===== src/rtl/segment_pkg.sv =====
// Shared types, fault vectors and descriptor field helpers for segment register loading.
package segment_pkg;

  typedef enum logic [2:0] {
    SREG_ES = 3'd0,
    SREG_CS = 3'd1,
    SREG_SS = 3'd2,
    SREG_DS = 3'd3,
    SREG_FS = 3'd4,
    SREG_GS = 3'd5
  } sreg_e;

  typedef enum logic [2:0] {
    ST_IDLE,
    ST_CHECK,
    ST_READ_LO,
    ST_READ_HI,
    ST_VALIDATE,
    ST_WRITE,
    ST_FAULT
  } seq_state_e;

  localparam logic [7:0] VEC_UD = 8'd6;
  localparam logic [7:0] VEC_NP = 8'd11;
  localparam logic [7:0] VEC_SS = 8'd12;
  localparam logic [7:0] VEC_GP = 8'd13;

  // Real-mode segments are always 64 KiB, present, read/write data.
  localparam logic [19:0] REAL_LIMIT = 20'h0FFFF;
  localparam logic [11:0] REAL_ATTR  = 12'h093;

  function automatic logic [31:0] desc_base(input logic [31:0] lo, input logic [31:0] hi);
    return {hi[31:24], hi[7:0], lo[31:16]};
  endfunction

  // Raw 20-bit limit; granularity scaling happens downstream.
  function automatic logic [19:0] desc_limit(input logic [31:0] lo, input logic [31:0] hi);
    return {hi[19:16], lo[15:0]};
  endfunction

  function automatic logic [11:0] desc_attr(input logic [31:0] hi);
    return {hi[23:20], hi[15:8]};
  endfunction

endpackage


===== src/rtl/segment_descriptor_check.sv =====
// Combinational type/presence validation of a segment descriptor's high dword
// for a given target segment register. Privilege checks live elsewhere.
module segment_descriptor_check
  import segment_pkg::*;
(
  input  logic [2:0]  sreg,
  input  logic [31:0] hi,
  output logic        ok,
  output logic [7:0]  vector
);

  logic unused_hi;
  assign unused_hi = ^{hi[31:16], hi[14:13], hi[10], hi[8:0]};

  // Checks are prioritised: descriptor class, then type vs. register, then presence.
  always_comb begin
    ok     = 1'b1;
    vector = 8'd0;
    if (!hi[12]) begin
      ok     = 1'b0;
      vector = VEC_GP;
    end else if (sreg == SREG_CS && !hi[11]) begin
      ok     = 1'b0;
      vector = VEC_GP;
    end else if (sreg == SREG_SS && (hi[11] || !hi[9])) begin
      ok     = 1'b0;
      vector = VEC_GP;
    end else if (sreg != SREG_CS && sreg != SREG_SS && hi[11] && !hi[9]) begin
      ok     = 1'b0;
      vector = VEC_GP;
    end else if (!hi[15]) begin
      ok     = 1'b0;
      vector = (sreg == SREG_SS) ? VEC_SS : VEC_NP;
    end
  end

endmodule


===== src/rtl/segment_load_sequencer.sv =====
// Sequences a load of a segment register: direct base formation in real mode,
// descriptor fetch and validation in protected mode, then a one-cycle write
// strobe to the segment register file or a one-cycle fault pulse.
module segment_load_sequencer
  import segment_pkg::*;
#(
  parameter int ADDR_W = 32
) (
  input  logic              clock,
  input  logic              reset,
  input  logic              load_valid,
  output logic              load_ready,
  input  logic [2:0]        load_sreg,
  input  logic [15:0]       load_selector,
  input  logic              protected_mode,
  input  logic [31:0]       gdtr_base,
  input  logic [15:0]       gdtr_limit,
  input  logic [31:0]       ldtr_base,
  input  logic [15:0]       ldtr_limit,
  output logic              mem_req,
  output logic [ADDR_W-1:0] mem_addr,
  input  logic              mem_ack,
  input  logic [31:0]       mem_rdata,
  output logic              sreg_we,
  output logic [2:0]        sreg_index,
  output logic [15:0]       sreg_selector,
  output logic [31:0]       sreg_base,
  output logic [19:0]       sreg_limit,
  output logic [11:0]       sreg_attr,
  output logic              done,
  output logic              fault,
  output logic [7:0]        fault_vector,
  output logic [15:0]       fault_code
);

  seq_state_e  state_q, state_d;

  logic [2:0]  sreg_q;
  logic [15:0] sel_q;
  logic        pm_q;
  logic [31:0] tbl_base_q;
  logic [15:0] tbl_limit_q;
  logic [31:0] lo_q, hi_q;
  logic [31:0] res_base_q;
  logic [19:0] res_limit_q;
  logic [11:0] res_attr_q;
  logic [7:0]  vec_q;
  logic [15:0] code_q;

  logic        accept;
  logic        bad_sreg;
  logic        null_sel;
  logic        stack_or_code;
  logic        over_limit;
  logic [31:0] desc_addr;
  logic [31:0] beat_addr;
  logic        chk_ok;
  logic [7:0]  chk_vec;

  assign accept        = load_valid && (state_q == ST_IDLE);
  assign bad_sreg      = sreg_q[2] && sreg_q[1];
  assign null_sel      = (sel_q[15:2] == 14'd0);
  assign stack_or_code = (sreg_q == SREG_CS) || (sreg_q == SREG_SS);
  assign over_limit    = {1'b0, sel_q[15:3], 3'b111} > {1'b0, tbl_limit_q};
  assign desc_addr     = tbl_base_q + {16'h0, sel_q[15:3], 3'b000};
  assign beat_addr     = (state_q == ST_READ_HI) ? desc_addr + 32'd4 : desc_addr;

  segment_descriptor_check u_check (
    .sreg   (sreg_q),
    .hi     (hi_q),
    .ok     (chk_ok),
    .vector (chk_vec)
  );

  // State register; reset abandons any in-flight descriptor fetch immediately.
  always_ff @(posedge clock or posedge reset) begin
    if (reset) state_q <= ST_IDLE;
    else       state_q <= state_d;
  end

  // Next-state decode.
  always_comb begin
    state_d = state_q;
    case (state_q)
      ST_IDLE: begin
        if (load_valid) state_d = ST_CHECK;
      end
      ST_CHECK: begin
        if (bad_sreg)                  state_d = ST_FAULT;
        else if (!pm_q)                state_d = ST_WRITE;
        else if (null_sel)             state_d = stack_or_code ? ST_FAULT : ST_WRITE;
        else if (over_limit)           state_d = ST_FAULT;
        else                           state_d = ST_READ_LO;
      end
      ST_READ_LO: begin
        if (mem_ack) state_d = ST_READ_HI;
      end
      ST_READ_HI: begin
        if (mem_ack) state_d = ST_VALIDATE;
      end
      ST_VALIDATE: begin
        state_d = chk_ok ? ST_WRITE : ST_FAULT;
      end
      ST_WRITE: state_d = ST_IDLE;
      ST_FAULT: state_d = ST_IDLE;
      default:  state_d = ST_IDLE;
    endcase
  end

  // Request capture, descriptor beats and result formation.
  always_ff @(posedge clock or posedge reset) begin
    if (reset) begin
      sreg_q      <= 3'd0;
      sel_q       <= 16'd0;
      pm_q        <= 1'b0;
      tbl_base_q  <= 32'd0;
      tbl_limit_q <= 16'd0;
      lo_q        <= 32'd0;
      hi_q        <= 32'd0;
      res_base_q  <= 32'd0;
      res_limit_q <= 20'd0;
      res_attr_q  <= 12'd0;
      vec_q       <= 8'd0;
      code_q      <= 16'd0;
    end else begin
      if (accept) begin
        sreg_q      <= load_sreg;
        sel_q       <= load_selector;
        pm_q        <= protected_mode;
        tbl_base_q  <= load_selector[2] ? ldtr_base  : gdtr_base;
        tbl_limit_q <= load_selector[2] ? ldtr_limit : gdtr_limit;
      end
      if (state_q == ST_CHECK) begin
        if (pm_q) begin
          // Null selector loaded into a data register: not-present empty segment.
          res_base_q  <= 32'd0;
          res_limit_q <= 20'd0;
          res_attr_q  <= 12'd0;
        end else begin
          res_base_q  <= {12'h0, sel_q, 4'h0};
          res_limit_q <= REAL_LIMIT;
          res_attr_q  <= REAL_ATTR;
        end
        vec_q  <= bad_sreg ? VEC_UD : VEC_GP;
        code_q <= (bad_sreg || null_sel) ? 16'd0 : {sel_q[15:2], 2'b00};
      end
      if (state_q == ST_READ_LO && mem_ack) lo_q <= mem_rdata;
      if (state_q == ST_READ_HI && mem_ack) hi_q <= mem_rdata;
      if (state_q == ST_VALIDATE) begin
        res_base_q  <= desc_base(lo_q, hi_q);
        res_limit_q <= desc_limit(lo_q, hi_q);
        res_attr_q  <= desc_attr(hi_q);
        vec_q       <= chk_vec;
        code_q      <= {sel_q[15:2], 2'b00};
      end
    end
  end

  assign load_ready    = (state_q == ST_IDLE);
  assign mem_req       = (state_q == ST_READ_LO) || (state_q == ST_READ_HI);
  assign mem_addr      = mem_req ? ADDR_W'(beat_addr) : '0;

  assign sreg_we       = (state_q == ST_WRITE);
  assign done          = sreg_we;
  assign sreg_index    = sreg_we ? sreg_q      : 3'd0;
  assign sreg_selector = sreg_we ? sel_q       : 16'd0;
  assign sreg_base     = sreg_we ? res_base_q  : 32'd0;
  assign sreg_limit    = sreg_we ? res_limit_q : 20'd0;
  assign sreg_attr     = sreg_we ? res_attr_q  : 12'd0;

  assign fault         = (state_q == ST_FAULT);
  assign fault_vector  = fault ? vec_q  : 8'd0;
  assign fault_code    = fault ? code_q : 16'd0;

endmodule


===== config.mk =====
export PLATFORM = asap7
export DESIGN_NAME = segment_load_sequencer
export DESIGN_NICKNAME = d
export VERILOG_FILES = /design/src/rtl/segment_pkg.sv /design/src/rtl/segment_descriptor_check.sv /design/src/rtl/segment_load_sequencer.sv
export SDC_FILE = /design/constraint.sdc
export NUM_CORES = 1
export LEC_CHECK = 0
export ABC_AREA = 1
export BUFFER_PORTS_ARGS = -buffer_cell BUFx2_ASAP7_75t_R
export CORE_MARGIN = 1
export CORE_UTILIZATION = 49
export CORNER = TC
export CTS_CLUSTER_DIAMETER = 8
export DETAILED_ROUTE_END_ITERATION = 10
export GPL_ROUTABILITY_DRIVEN = 0
export PLACE_DENSITY = 0.78
export SLEW_MARGIN = 0
export SYNTH_ARGS = -nofsm -noshare
export SYNTH_HDL_FRONTEND = slang
export SYNTH_SLANG_ARGS = --single-unit
export TNS_END_PERCENT = 30

===== constraint.sdc =====
# times in ps, capacitances in fF
create_clock -name clock -period 700 [get_ports clock]
set_input_delay 140 -clock clock [delete_from_list [all_inputs] [get_ports clock]]
set_output_delay 140 -clock clock [all_outputs]
set_load 5 [all_outputs]

# == Word-level counts from Yosys, hierarchy flattened ==
# Index checks and enable logic that the tools add are counted.
# classes
n_addsub,2
n_mul,0
div,0
order_cmp,1
eq_ne,13
shifts,0
muxes,47
bitwise_logic,0
n_reduce_logical,19
# ops
operator,n
32-bit 2-to-1 mux,6
16-bit 2-to-1 mux,7
20-bit 2-to-1 mux,4
8-bit 2-to-1 mux,9
12-bit 2-to-1 mux,3
32-bit by 16-bit adder with 32-bit output,1
"32-bit by 3-bit adder with 32-bit output, second input constant",1
3-bit 2-to-1 mux,9
16-bit > comparator,1
3-bit case mux with 5 select lines,1
14-bit zero test,1
"3-bit by 2-bit == test with 1-bit output, second input constant",3
"3-bit == test, second input constant",3
1-bit logical AND,9
"3-bit by 1-bit == test with 1-bit output, second input constant",2
"2-bit inequality test, second input constant",3
1-bit 2-to-1 mux,5
1-bit logical OR,4
2-bit 2-to-1 mux,2
4-bit 2-to-1 mux,1
3-bit zero test,1
"3-bit by 1-bit inequality test with 1-bit output, second input constant",1
"3-bit by 2-bit inequality test with 1-bit output, second input constant",1
3-bit AND reduction,1
other kinds (2),3
# word_totals
regBits,223
latchBits,0
ramBits,0
mem_bits_ro,0
in_bits,152
memories,0

# == Logic depth before layout (Yosys ltp) ==
# Gate-level depths: netlist of run 1.
# logic_depth
word_depth,10
depth_mapped,16
mapped_depth_nobuf,15

# == Modules after synthesis ==
# From an unflattened synthesis of run 1, not the netlist that was laid out.
# unflattened
hier_cells,1634
hier_area_um2,213.101
# modules_own_cells
mod,n_inst,cells_each,area_each_um2,seq_area_each_um2
segment_load_sequencer,1,1603,210.098,83.777
segment_descriptor_check,1,31,3.003,0.000

# == Least setup slack after synthesis of run 1 ==
# Ideal clock, no wire load.
# synth_timing
path_type,register to output
startpoint,reg sel_q[4]
endpoint,out mem_addr[22]
arrival_time_ps,450.5
required_time_ps,560.0
slack_ps,109.5
path_stages_with_launch,16
cell_sequence,DFFASRHQNx1 BUFx3 INVx1 FAx1 INVx1 NAND3x1 NOR3x1 NAND2x1 NOR2x2 NAND3x2 NOR2x2 NAND3x1 NOR2x2 AND2x2 AO21x1 NOR2x1
# synth_between
elab_chain_cells,4
# synth_rtl
element,line_no,text
"start, declared",segment_load_sequencer.sv:39,logic [15:0] sel_q;
"start signal, assigned",segment_load_sequencer.sv:128,sel_q <= load_selector;
32-bit by 16-bit adder with 32-bit output *,segment_load_sequencer.sv:65,"assign desc_addr = tbl_base_q + {16'h0, sel_q[15:3], 3'b000};"
32-bit by 3-bit adder with 32-bit output,segment_load_sequencer.sv:66,assign beat_addr = (state_q == ST_READ_HI) ? desc_addr + 32'd4 : desc_addr;
32-bit 2-to-1 mux *,segment_load_sequencer.sv:66,
32-bit 2-to-1 mux *,segment_load_sequencer.sv:161,assign mem_addr = mem_req ? ADDR_W'(beat_addr) : '0;
"end, declared",segment_load_sequencer.sv:21,"output logic [ADDR_W-1:0] mem_addr,"
# Every way passes the cells marked *; elsewhere a longest branch is shown, timed or not.

# == Final worst setup path of run 1 ==
# layout_timing
startpoint,reg sel_q[3]
endpoint,out mem_addr[29]
# Same word-level chain as after synthesis.

==> impl_metrics.sql, run 1 <==
INSERT INTO impl_metrics (metric_group, metric, value, unit) VALUES
('synthesis', 'synth_commonest_cells', 'NOR2x1_ASAP7_75t_R (259), INVx1_ASAP7_75t_R (250), DFFASRHQNx1_ASAP7_75t_R (217)', ''),
('power_and_ir_drop', 'power.ir.vdd_worst', '0.00387', 'V'),
('clock_tree', 'num_cts_buffers', '29', ''),
('floorplanning', 'chipWidth', '22.6', 'um'),
('power_and_ir_drop', 'power.switching_fraction', '46.1', '%'),
('synthesis', 'yosysTopAreaCellShare', '39.4', '%'),
('final_layout', 'utilization', '58.9', '%'),
('place', 'detailed_place_hpwl', '3790', 'um'),
('drt', 'detail_route.iter0.violations', '402', ''),
('power_and_ir_drop', 'pwr-share-clk', '12.1', '%'),
('min_path', 'hold_end', 'res_base_q[28]$_DFFE_PP0P_', ''),
('final_layout', 'final_net_count', '2228', ''),
('timing', 'final_min_period_over_clock_period', '97.3', '%'),
('clock_tree', 'tritoncts', 'built', ''),
('min_path', 'hold_path_depth', '1', ''),
('global_routing', 'grtUsageTotal', '11.6', '%'),
('drt', 'routed-via-count', '15800', ''),
('drt', 'totalWireLength', '5050', 'um'),
('timing', 'finalHoldViolations', '0', ''),
('synthesis', 'yosysWarnings', '1', ''),
('setup_path', 'endpoint_kind', 'primary output', ''),
('floorplanning', 'core-area', '422', 'sq um'),
('power_and_ir_drop', 'share_comb_of_total_power', '59.3', '%'),
('clock_tree', 'cts_sinks', '217', ''),
('setup_path', 'type_of_origin_of_the_critical_path', 'register', ''),
('final_layout', 'finish.instance_area', '249', 'sq um'),
('floorplanning', 'die_area', '512', 'sq um'),
('final_layout', 'fin_cells', '2242', ''),
('job', 'drv_cap', '0', ''),
('global_routing', 'globalRoute.totalOverflow', '0', ''),
('final_layout', 'antenna-diode-count', '0', ''),
('synthesis', 'synth.most_common_cell', 'NOR2x1_ASAP7_75t_R', ''),
('floorplanning', 'fp-row-count', '76', ''),
('global_routing', 'number_of_global_route_vias_before_repair', '14700', ''),
('floorplanning', 'die-height', '22.6', 'um'),
('power_and_ir_drop', 'power.density', '10400', 'nW/um^2'),
('setup_path', 'worst_ep_required_time', '560', 'ps'),
('global_routing', 'grt_start_max_net_pins', '92', ''),
('synthesis', 'syn_inst', '1575', ''),
('status', 'outcome', 'complete, no violations', ''),
('timing', 'fmaxAchievable', '1470', 'MHz'),
('place', 'placement.io_buffers', '289', ''),
('timing', 'drv_slew', '0', ''),
('clock_tree', 'htree_num_levels', '1', ''),
('setup_path', 'setup.reg_to_reg.worst_slack', '280', 'ps'),
('place', 'detailed_place.area', '237', 'sq um'),
('timing', 'relSlewSlack', '13.9', '%'),
('place', 'dp_worst_setup_slack', '62.4', 'ps'),
('timing', 'max_slew.worst_pin.slew', '275', 'ps'),
('final_layout', 'nFillCells', '2258', ''),
('timing', 'rsz_0062_raised_after_global_routing', 'yes', ''),
('synthesis', 'synthFlopType', 'DFFASRHQNx1_ASAP7_75t_R', ''),
('clock_tree', 'clk_pin_slew_worst_paths', '16', 'ps'),
('synthesis', 'syn_area_per_cell', '0.132', 'sq um'),
('synthesis', 'yosys_register_bits', '217', ''),
('drt', 'ant_nets', '0', ''),
('place', 'dpl.cell_count', '2154', ''),
('synthesis', 'synthArstFlopShare', '100', '%'),
('timing', 'min_period', '681', 'ps'),
('floorplanning', 'design.portCount', '296', ''),
('final_layout', 'area_delta_synth_final', '19.2', '%'),
('setup_path', 'worst-r2r-cell-count', '7', ''),
('synthesis', 'yosysSeqAreaShare', '39.4', '%'),
('setup_path', 'criticalPathCategory', 'reg -> out', ''),
('clock_tree', 'holdBufCountCts', '0', ''),
('floorplanning', 'floorplan.initialDensity', '49.4', '%'),
('synthesis', 'yosysUniqueCellTypes', '44', ''),
('setup_path', 'crit-reg2reg-launch', 'state_q[2]$_DFFE_PP0P_', ''),
('synthesis', 'synth_largest_area_cell', 'DFFASRHQNx1_ASAP7_75t_R', ''),
('power_and_ir_drop', 'p_sw', '1190', 'uW'),
('final_layout', 'layout-drive-gt1-share', '28.4', '%');
[registers in the layout, indices dropped and copies added (netlist names), 4 cells and up]
name and cells:
res_attr_q 12, sel_q 16, res_base_q 32, tbl_limit_q 16
tbl_base_q 32, res_limit_q 20, vec_q 4, lo_q 32
hi_q 32, code_q 14
[layout make-up]
class	instances	area (sq um)	area share, %
multi-input cells	998	107	43.0
flip-flops and latches	217	82.3	33.1
repair buffers	348	26.9	10.8
inverters	258	11.5	4.64
tie cells	223	9.75	3.92
clock buffers	42	6.47	2.60
well taps	152	4.43	1.78
clock inverters	4	0.379	0.152
[cell usage in the layout, fill, tap and decap left out, types with 11 or more instances in the layout]
| cell | synthesis | final |
|---|---|---|
| BUFx2_ASAP7_75t_R | 83 | 291 |
| NOR2x1_ASAP7_75t_R | 259 | 259 |
| INVx1_ASAP7_75t_R | 250 | 244 |
| DFFASRHQNx1_ASAP7_75t_R | 217 | 217 |
| TIEHIx1_ASAP7_75t_R | 1 | 217 |
| AO21x1_ASAP7_75t_R | 155 | 155 |
| AND2x2_ASAP7_75t_R | 90 | 90 |
| NAND2x1_ASAP7_75t_R | 73 | 72 |
| AND3x1_ASAP7_75t_R | 54 | 53 |
| BUFx3_ASAP7_75t_R | 7 | 53 |
| OAI21x1_ASAP7_75t_R | 44 | 44 |
| AOI21x1_ASAP7_75t_R | 43 | 43 |
| AOI211x1_ASAP7_75t_R | 40 | 40 |
| AO221x1_ASAP7_75t_R | 37 | 37 |
| XOR2x2_ASAP7_75t_R | 36 | 36 |
| OAI22x1_ASAP7_75t_R | 30 | 30 |
| BUFx8_ASAP7_75t_R | 0 | 30 |
| NAND3x1_ASAP7_75t_R | 21 | 21 |
| AO32x1_ASAP7_75t_R | 16 | 16 |
| NOR2x2_ASAP7_75t_R | 15 | 15 |
| INVx2_ASAP7_75t_R | 8 | 13 |
| XNOR2x2_ASAP7_75t_R | 11 | 11 |
[through the flow]
stage	TNS, ps	total power (uW)
2_1_floorplan	0	2010
3_3_place_gp	0	2180
3_5_place_dp	0	2200
4_1_cts	0	2540
5_1_grt	-29.9	2670
6_report	0	2570
[critical path: stages (launching register included)]
cell and delay [ps]:
DFFASRHQNx1_ASAP7_75t_R 71, NOR2x2_ASAP7_75t_R 19, FAx1_ASAP7_75t_R 63, INVx1_ASAP7_75t_R 26
NAND3x1_ASAP7_75t_R 22, NOR3x1_ASAP7_75t_R 19, NAND2x1_ASAP7_75t_R 23, NOR2x2_ASAP7_75t_R 24
NAND2x2_ASAP7_75t_R 19, OR3x2_ASAP7_75t_R 28, NOR2x2_ASAP7_75t_R 19, NAND3x2_ASAP7_75t_R 30
OAI21x1_ASAP7_75t_R 15, NAND2x1_ASAP7_75t_R 19, NOR2x2_ASAP7_75t_R 15, BUFx4f_ASAP7_75t_R 23
[kinds of logic after synthesis]
kind of cell | after synthesis | share of synthesized area (%)
XOR/XNOR | 50 | 3.87
flip-flops | 217 | 39.4
buffers and inverters | 358 | 9.30
AND/OR/NAND/NOR | 557 | 25.5
adder cells (fa/ha/maj) | 2 | 0.161
other | 2 | 0.0419
AO/OA/AOI/OAI | 389 | 21.7
[layer usage]
metal | up-vias | part of all wire, % | wire length [um] | track usage (%)
M7 | - | 0 | 0 | 0
M6 | 2 | 0 | 0 | 0
M5 | 2 | 5.0 | 253 | 3.23
M4 | 246 | 12 | 590 | 3.46
M3 | 1116 | 48 | 2440 | 23.5
M2 | 8574 | 35 | 1760 | 26.8
M1 | 5850 | - | - | -
[what timing repair did]
| item | in CTS | in global routing |
|---|---|---|
| setup buffers | 23 | 19 |
| pin swaps | 7 | 16 |
| resized for setup | 0 | 13 |
| setup endpoints to repair | 18 | 14 |
[power groups by stage]
stage | sequential, uW | clock [uW] | combinational, uW
floorplan | 720 | 0 | 1290
global route | 746 | 327 | 1600
finish | 736 | 312 | 1530
global placement | 762 | 0 | 1410
CTS | 745 | 315 | 1480
detailed placement | 766 | 0 | 1430
[worst max-delay path by stage]
stage	start	slack (ps)	endpoint
after global placement	tbl_base_q[4]$_DFFE_PP0P_	77	mem_addr[30]
final	sel_q[3]$_DFFE_PP0P_	19	mem_addr[29]
after global routing	sel_q[3]$_DFFE_PP0P_	-7	mem_addr[29]
after floorplan	sel_q[4]$_DFFE_PP0P_	110	mem_addr[22]
after CTS	sel_q[15]$_DFFE_PP0P_	1	mem_addr[29]
after detailed placement	tbl_base_q[4]$_DFFE_PP0P_	62	mem_addr[30]
Note: power is estimated with default switching activity, not from simulation.
==> inputs of run 2 (changes only) <==
MAX_ROUTING_LAYER = M5   (was default)
RECOVER_POWER = 100   (was default)
==> impl_metrics.sql, run 2 (same netlist as run 1, synthesis figures left out) <==
INSERT INTO impl_metrics (metric_group, metric, value, unit) VALUES
('setup_path', 'path_max_fanout', '6', ''),
('timing', 'max_slew.worst_pin.slew', '864', 'ps'),
('drt', 'routed-via-count', '15800', ''),
('floorplanning', 'floorplan.initialDensity', '49.4', '%'),
('drt', 'ant_nets', '0', ''),
('final_layout', 'layout-drive-gt1-share', '29.3', '%'),
('clock_tree', 'cts.root.buffer_cell', 'BUFx4_ASAP7_75t_R', ''),
('job', 'drv_cap', '2', ''),
('setup_path', 'crit-reg2reg-launch', 'state_q[2]$_DFFE_PP0P_', ''),
('timing', 'fmaxAchievable', '1460', 'MHz'),
('setup_path', 'endpoint_kind', 'primary output', ''),
('final_layout', 'final_common_cell', 'BUFx2_ASAP7_75t_R', ''),
('final_layout', 'ff_latch_area', '82.3', 'sq um'),
('timing', 'relSlewSlack', '-170', '%'),
('drt', 'detail_route.iter0.violations', '451', ''),
('setup_path', 'type_of_origin_of_the_critical_path', 'register', ''),
('floorplanning', 'design.portCount', '296', ''),
('timing', 'min_period', '685', 'ps'),
('drt', 'count_of_unresolved_drc_violations_after_routing', '0', ''),
('place', 'placement.io_buffers', '289', ''),
('drt', 'wire_length_on_m3', '2410', 'um'),
('global_routing', 'grt_first_pass_wirelength', '7690', 'um'),
('drt', 'drt_pass_1_iters', '5', ''),
('global_routing', 'number_of_global_route_vias_before_repair', '14600', ''),
('power_and_ir_drop', 'power.density', '10500', 'nW/um^2'),
('setup_path', 'criticalPathCategory', 'reg -> out', ''),
('drt', 'post_drt_via_cell_ratio', '6.97', ''),
('floorplanning', 'fp-row-count', '76', ''),
('final_layout', 'multi_input_comb_area', '107', 'sq um'),
('floorplanning', 'die_area', '512', 'sq um'),
('setup_path', 'worst_ep_required_time', '560', 'ps'),
('status', 'violated_checks', 'max-capacitance violations, max-slew violations', ''),
('global_routing', 'globalRoute.totalOverflow', '0', ''),
('final_layout', 'nFillCells', '2238', ''),
('timing', 'finalHoldViolations', '0', ''),
('status', 'outcome', 'finished, violations left', ''),
('setup_path', 'cp_data_arrival_time', '545', 'ps'),
('floorplanning', 'die-height', '22.6', 'um'),
('power_and_ir_drop', 'power.ir.vdd_worst', '0.00390', 'V'),
('clock_tree', 'cts_sinks', '217', ''),
('min_path', 'min-delay-path-class', 'reg -> reg', ''),
('final_layout', 'area_delta_synth_final', '20.5', '%'),
('drt', 'm2Wirelength', '1830', 'um'),
('place', 'detailed_place_hpwl', '3770', 'um'),
('drt', 'route.m4.wl', '538', 'um'),
('setup_path', 'worstSetupStartpoint', 'sel_q[6]$_DFFE_PP0P_', ''),
('floorplanning', 'core-area', '422', 'sq um'),
('timing', 'rsz_0062_raised_after_global_routing', 'yes', ''),
('clock_tree', 'skew_pair_late_insertion_delay', '103', 'ps'),
('global_routing', 'grtUsageTotal', '15.1', '%'),
('final_layout', 'layout_common_cells', 'BUFx2_ASAP7_75t_R (298), NOR2x1_ASAP7_75t_R (258), INVx1_ASAP7_75t_R (248)', ''),
('global_routing', 'grt_start_max_net_pins', '94', ''),
('clock_tree', 'tritoncts', 'built', ''),
('floorplanning', 'chipWidth', '22.6', 'um'),
('timing', 'drv_slew', '182', ''),
('drt', 'route.detailed.wl_per_inst', '2.22', 'um'),
('clock_tree', 'clk_pin_slew_worst_paths', '16', 'ps'),
('drt', 'top_signal_layer_used', 'M5', ''),
('power_and_ir_drop', 'p_leak', '0.173', 'uW'),
('drt', 'totalWireLength', '5030', 'um'),
('clock_tree', 'clock_path_buffers', '3', ''),
('timing', 'finalHoldWorstSlack', '57.2', 'ps'),
('clock_tree', 'num_cts_buffers', '29', ''),
('final_layout', 'final_net_count', '2248', ''),
('final_layout', 'antenna-diode-count', '0', ''),
('timing', 'final-setup-viol-count', '0', ''),
('power_and_ir_drop', 'power.total', '2630', 'uW'),
('final_layout', 'finish.instance_area', '251', 'sq um'),
('min_path', 'worst_hold_startpoint', 'res_base_q[29]$_DFFE_PP0P_', ''),
('final_layout', 'utilization', '59.5', '%'),
('timing', 'total_neg_setup_slack', '0', 'ps'),
('timing', 'final.setup_skew', '8.09', 'ps'),
('clock_tree', 'htree_num_levels', '1', ''),
('place', 'detailed_place.area', '237', 'sq um'),
('timing', 'final_min_period_over_clock_period', '97.9', '%');
run 2: cell type report:
type	instances	area share [%]
multi-input combinational	998	42.6
tie	223	3.88
timing repair buffer	368	11.3
clock buffer	48	2.99
sequential	217	32.7
inverter	258	4.55
tap	152	1.76
clock inverter	6	0.209
run 2: metrics by stage:
step	instances	setup slack, ps
CTS	2234	0.752
floorplan	1796	110
global placement	2153	76.4
global route	2270	-4.31
finish	2270	14.7
detailed placement	2153	64.6
run 2: worst paths after layout:
| kind | endpoint | slack (ps) | depth (start not counted) |
|---|---|---|---|
| worst max register to register | code_q[4]$_DFFE_PP0P_ | 64 | 5 |
| max in group asynchronous | hi_q[23]$_DFFE_PP0P_ | 82 | 3 |
| worst min-delay path | res_base_q[29]$_DFFE_PP0P_ | 57 | 1 |
| worst min register to register | res_base_q[29]$_DFFE_PP0P_ | 57 | 1 |
| min in group asynchronous | tbl_limit_q[0]$_DFFE_PP0P_ | 265 | 2 |
| worst max-delay path | mem_addr[29] | 15 | 16 |
run 2: repair_timing:
action	CTS	global route
hold buffers	0	0
setup buffers	27	36
pin swaps	6	42
setup endpoints to repair	18	15
hold endpoints to repair	0	0
resized for setup	0	12
run 2: where the power goes:
part	internal [uW]	leakage, uW	total [uW]	switching, uW
logic	628	0.125	1540	914
clock network	206	0.0107	348	142
registers	599	0.0368	739	139
run 2: layer usage:
layer	track usage (%)	up-vias
M1	-	5900
M4	2.58	238
M2	27.8	8614
M3	23.1	1072
M5	3.42	0
M7	-	-
M6	-	0
run 2: worst max-delay path, cell delays in order, from the launching register on:
cell and delay [ps]:
DFFASRHQNx1_ASAP7_75t_R 84, XOR2x2_ASAP7_75t_R 53, NAND2x2_ASAP7_75t_R 23, NOR2x1_ASAP7_75t_R 17, NAND2x1_ASAP7_75t_R 22, AOI21x1_ASAP7_75t_R 21
BUFx3_ASAP7_75t_R 25, OAI21x1_ASAP7_75t_R 17, NOR2x1_ASAP7_75t_R 20, XOR2x2_ASAP7_75t_R 33, NAND2x2_ASAP7_75t_R 16, NOR2x1_ASAP7_75t_R 13
NAND2x1_ASAP7_75t_R 22, OAI21x1_ASAP7_75t_R 14, NAND2x1_ASAP7_75t_R 18, NOR2x2_ASAP7_75t_R 14, BUFx3_ASAP7_75t_R 25
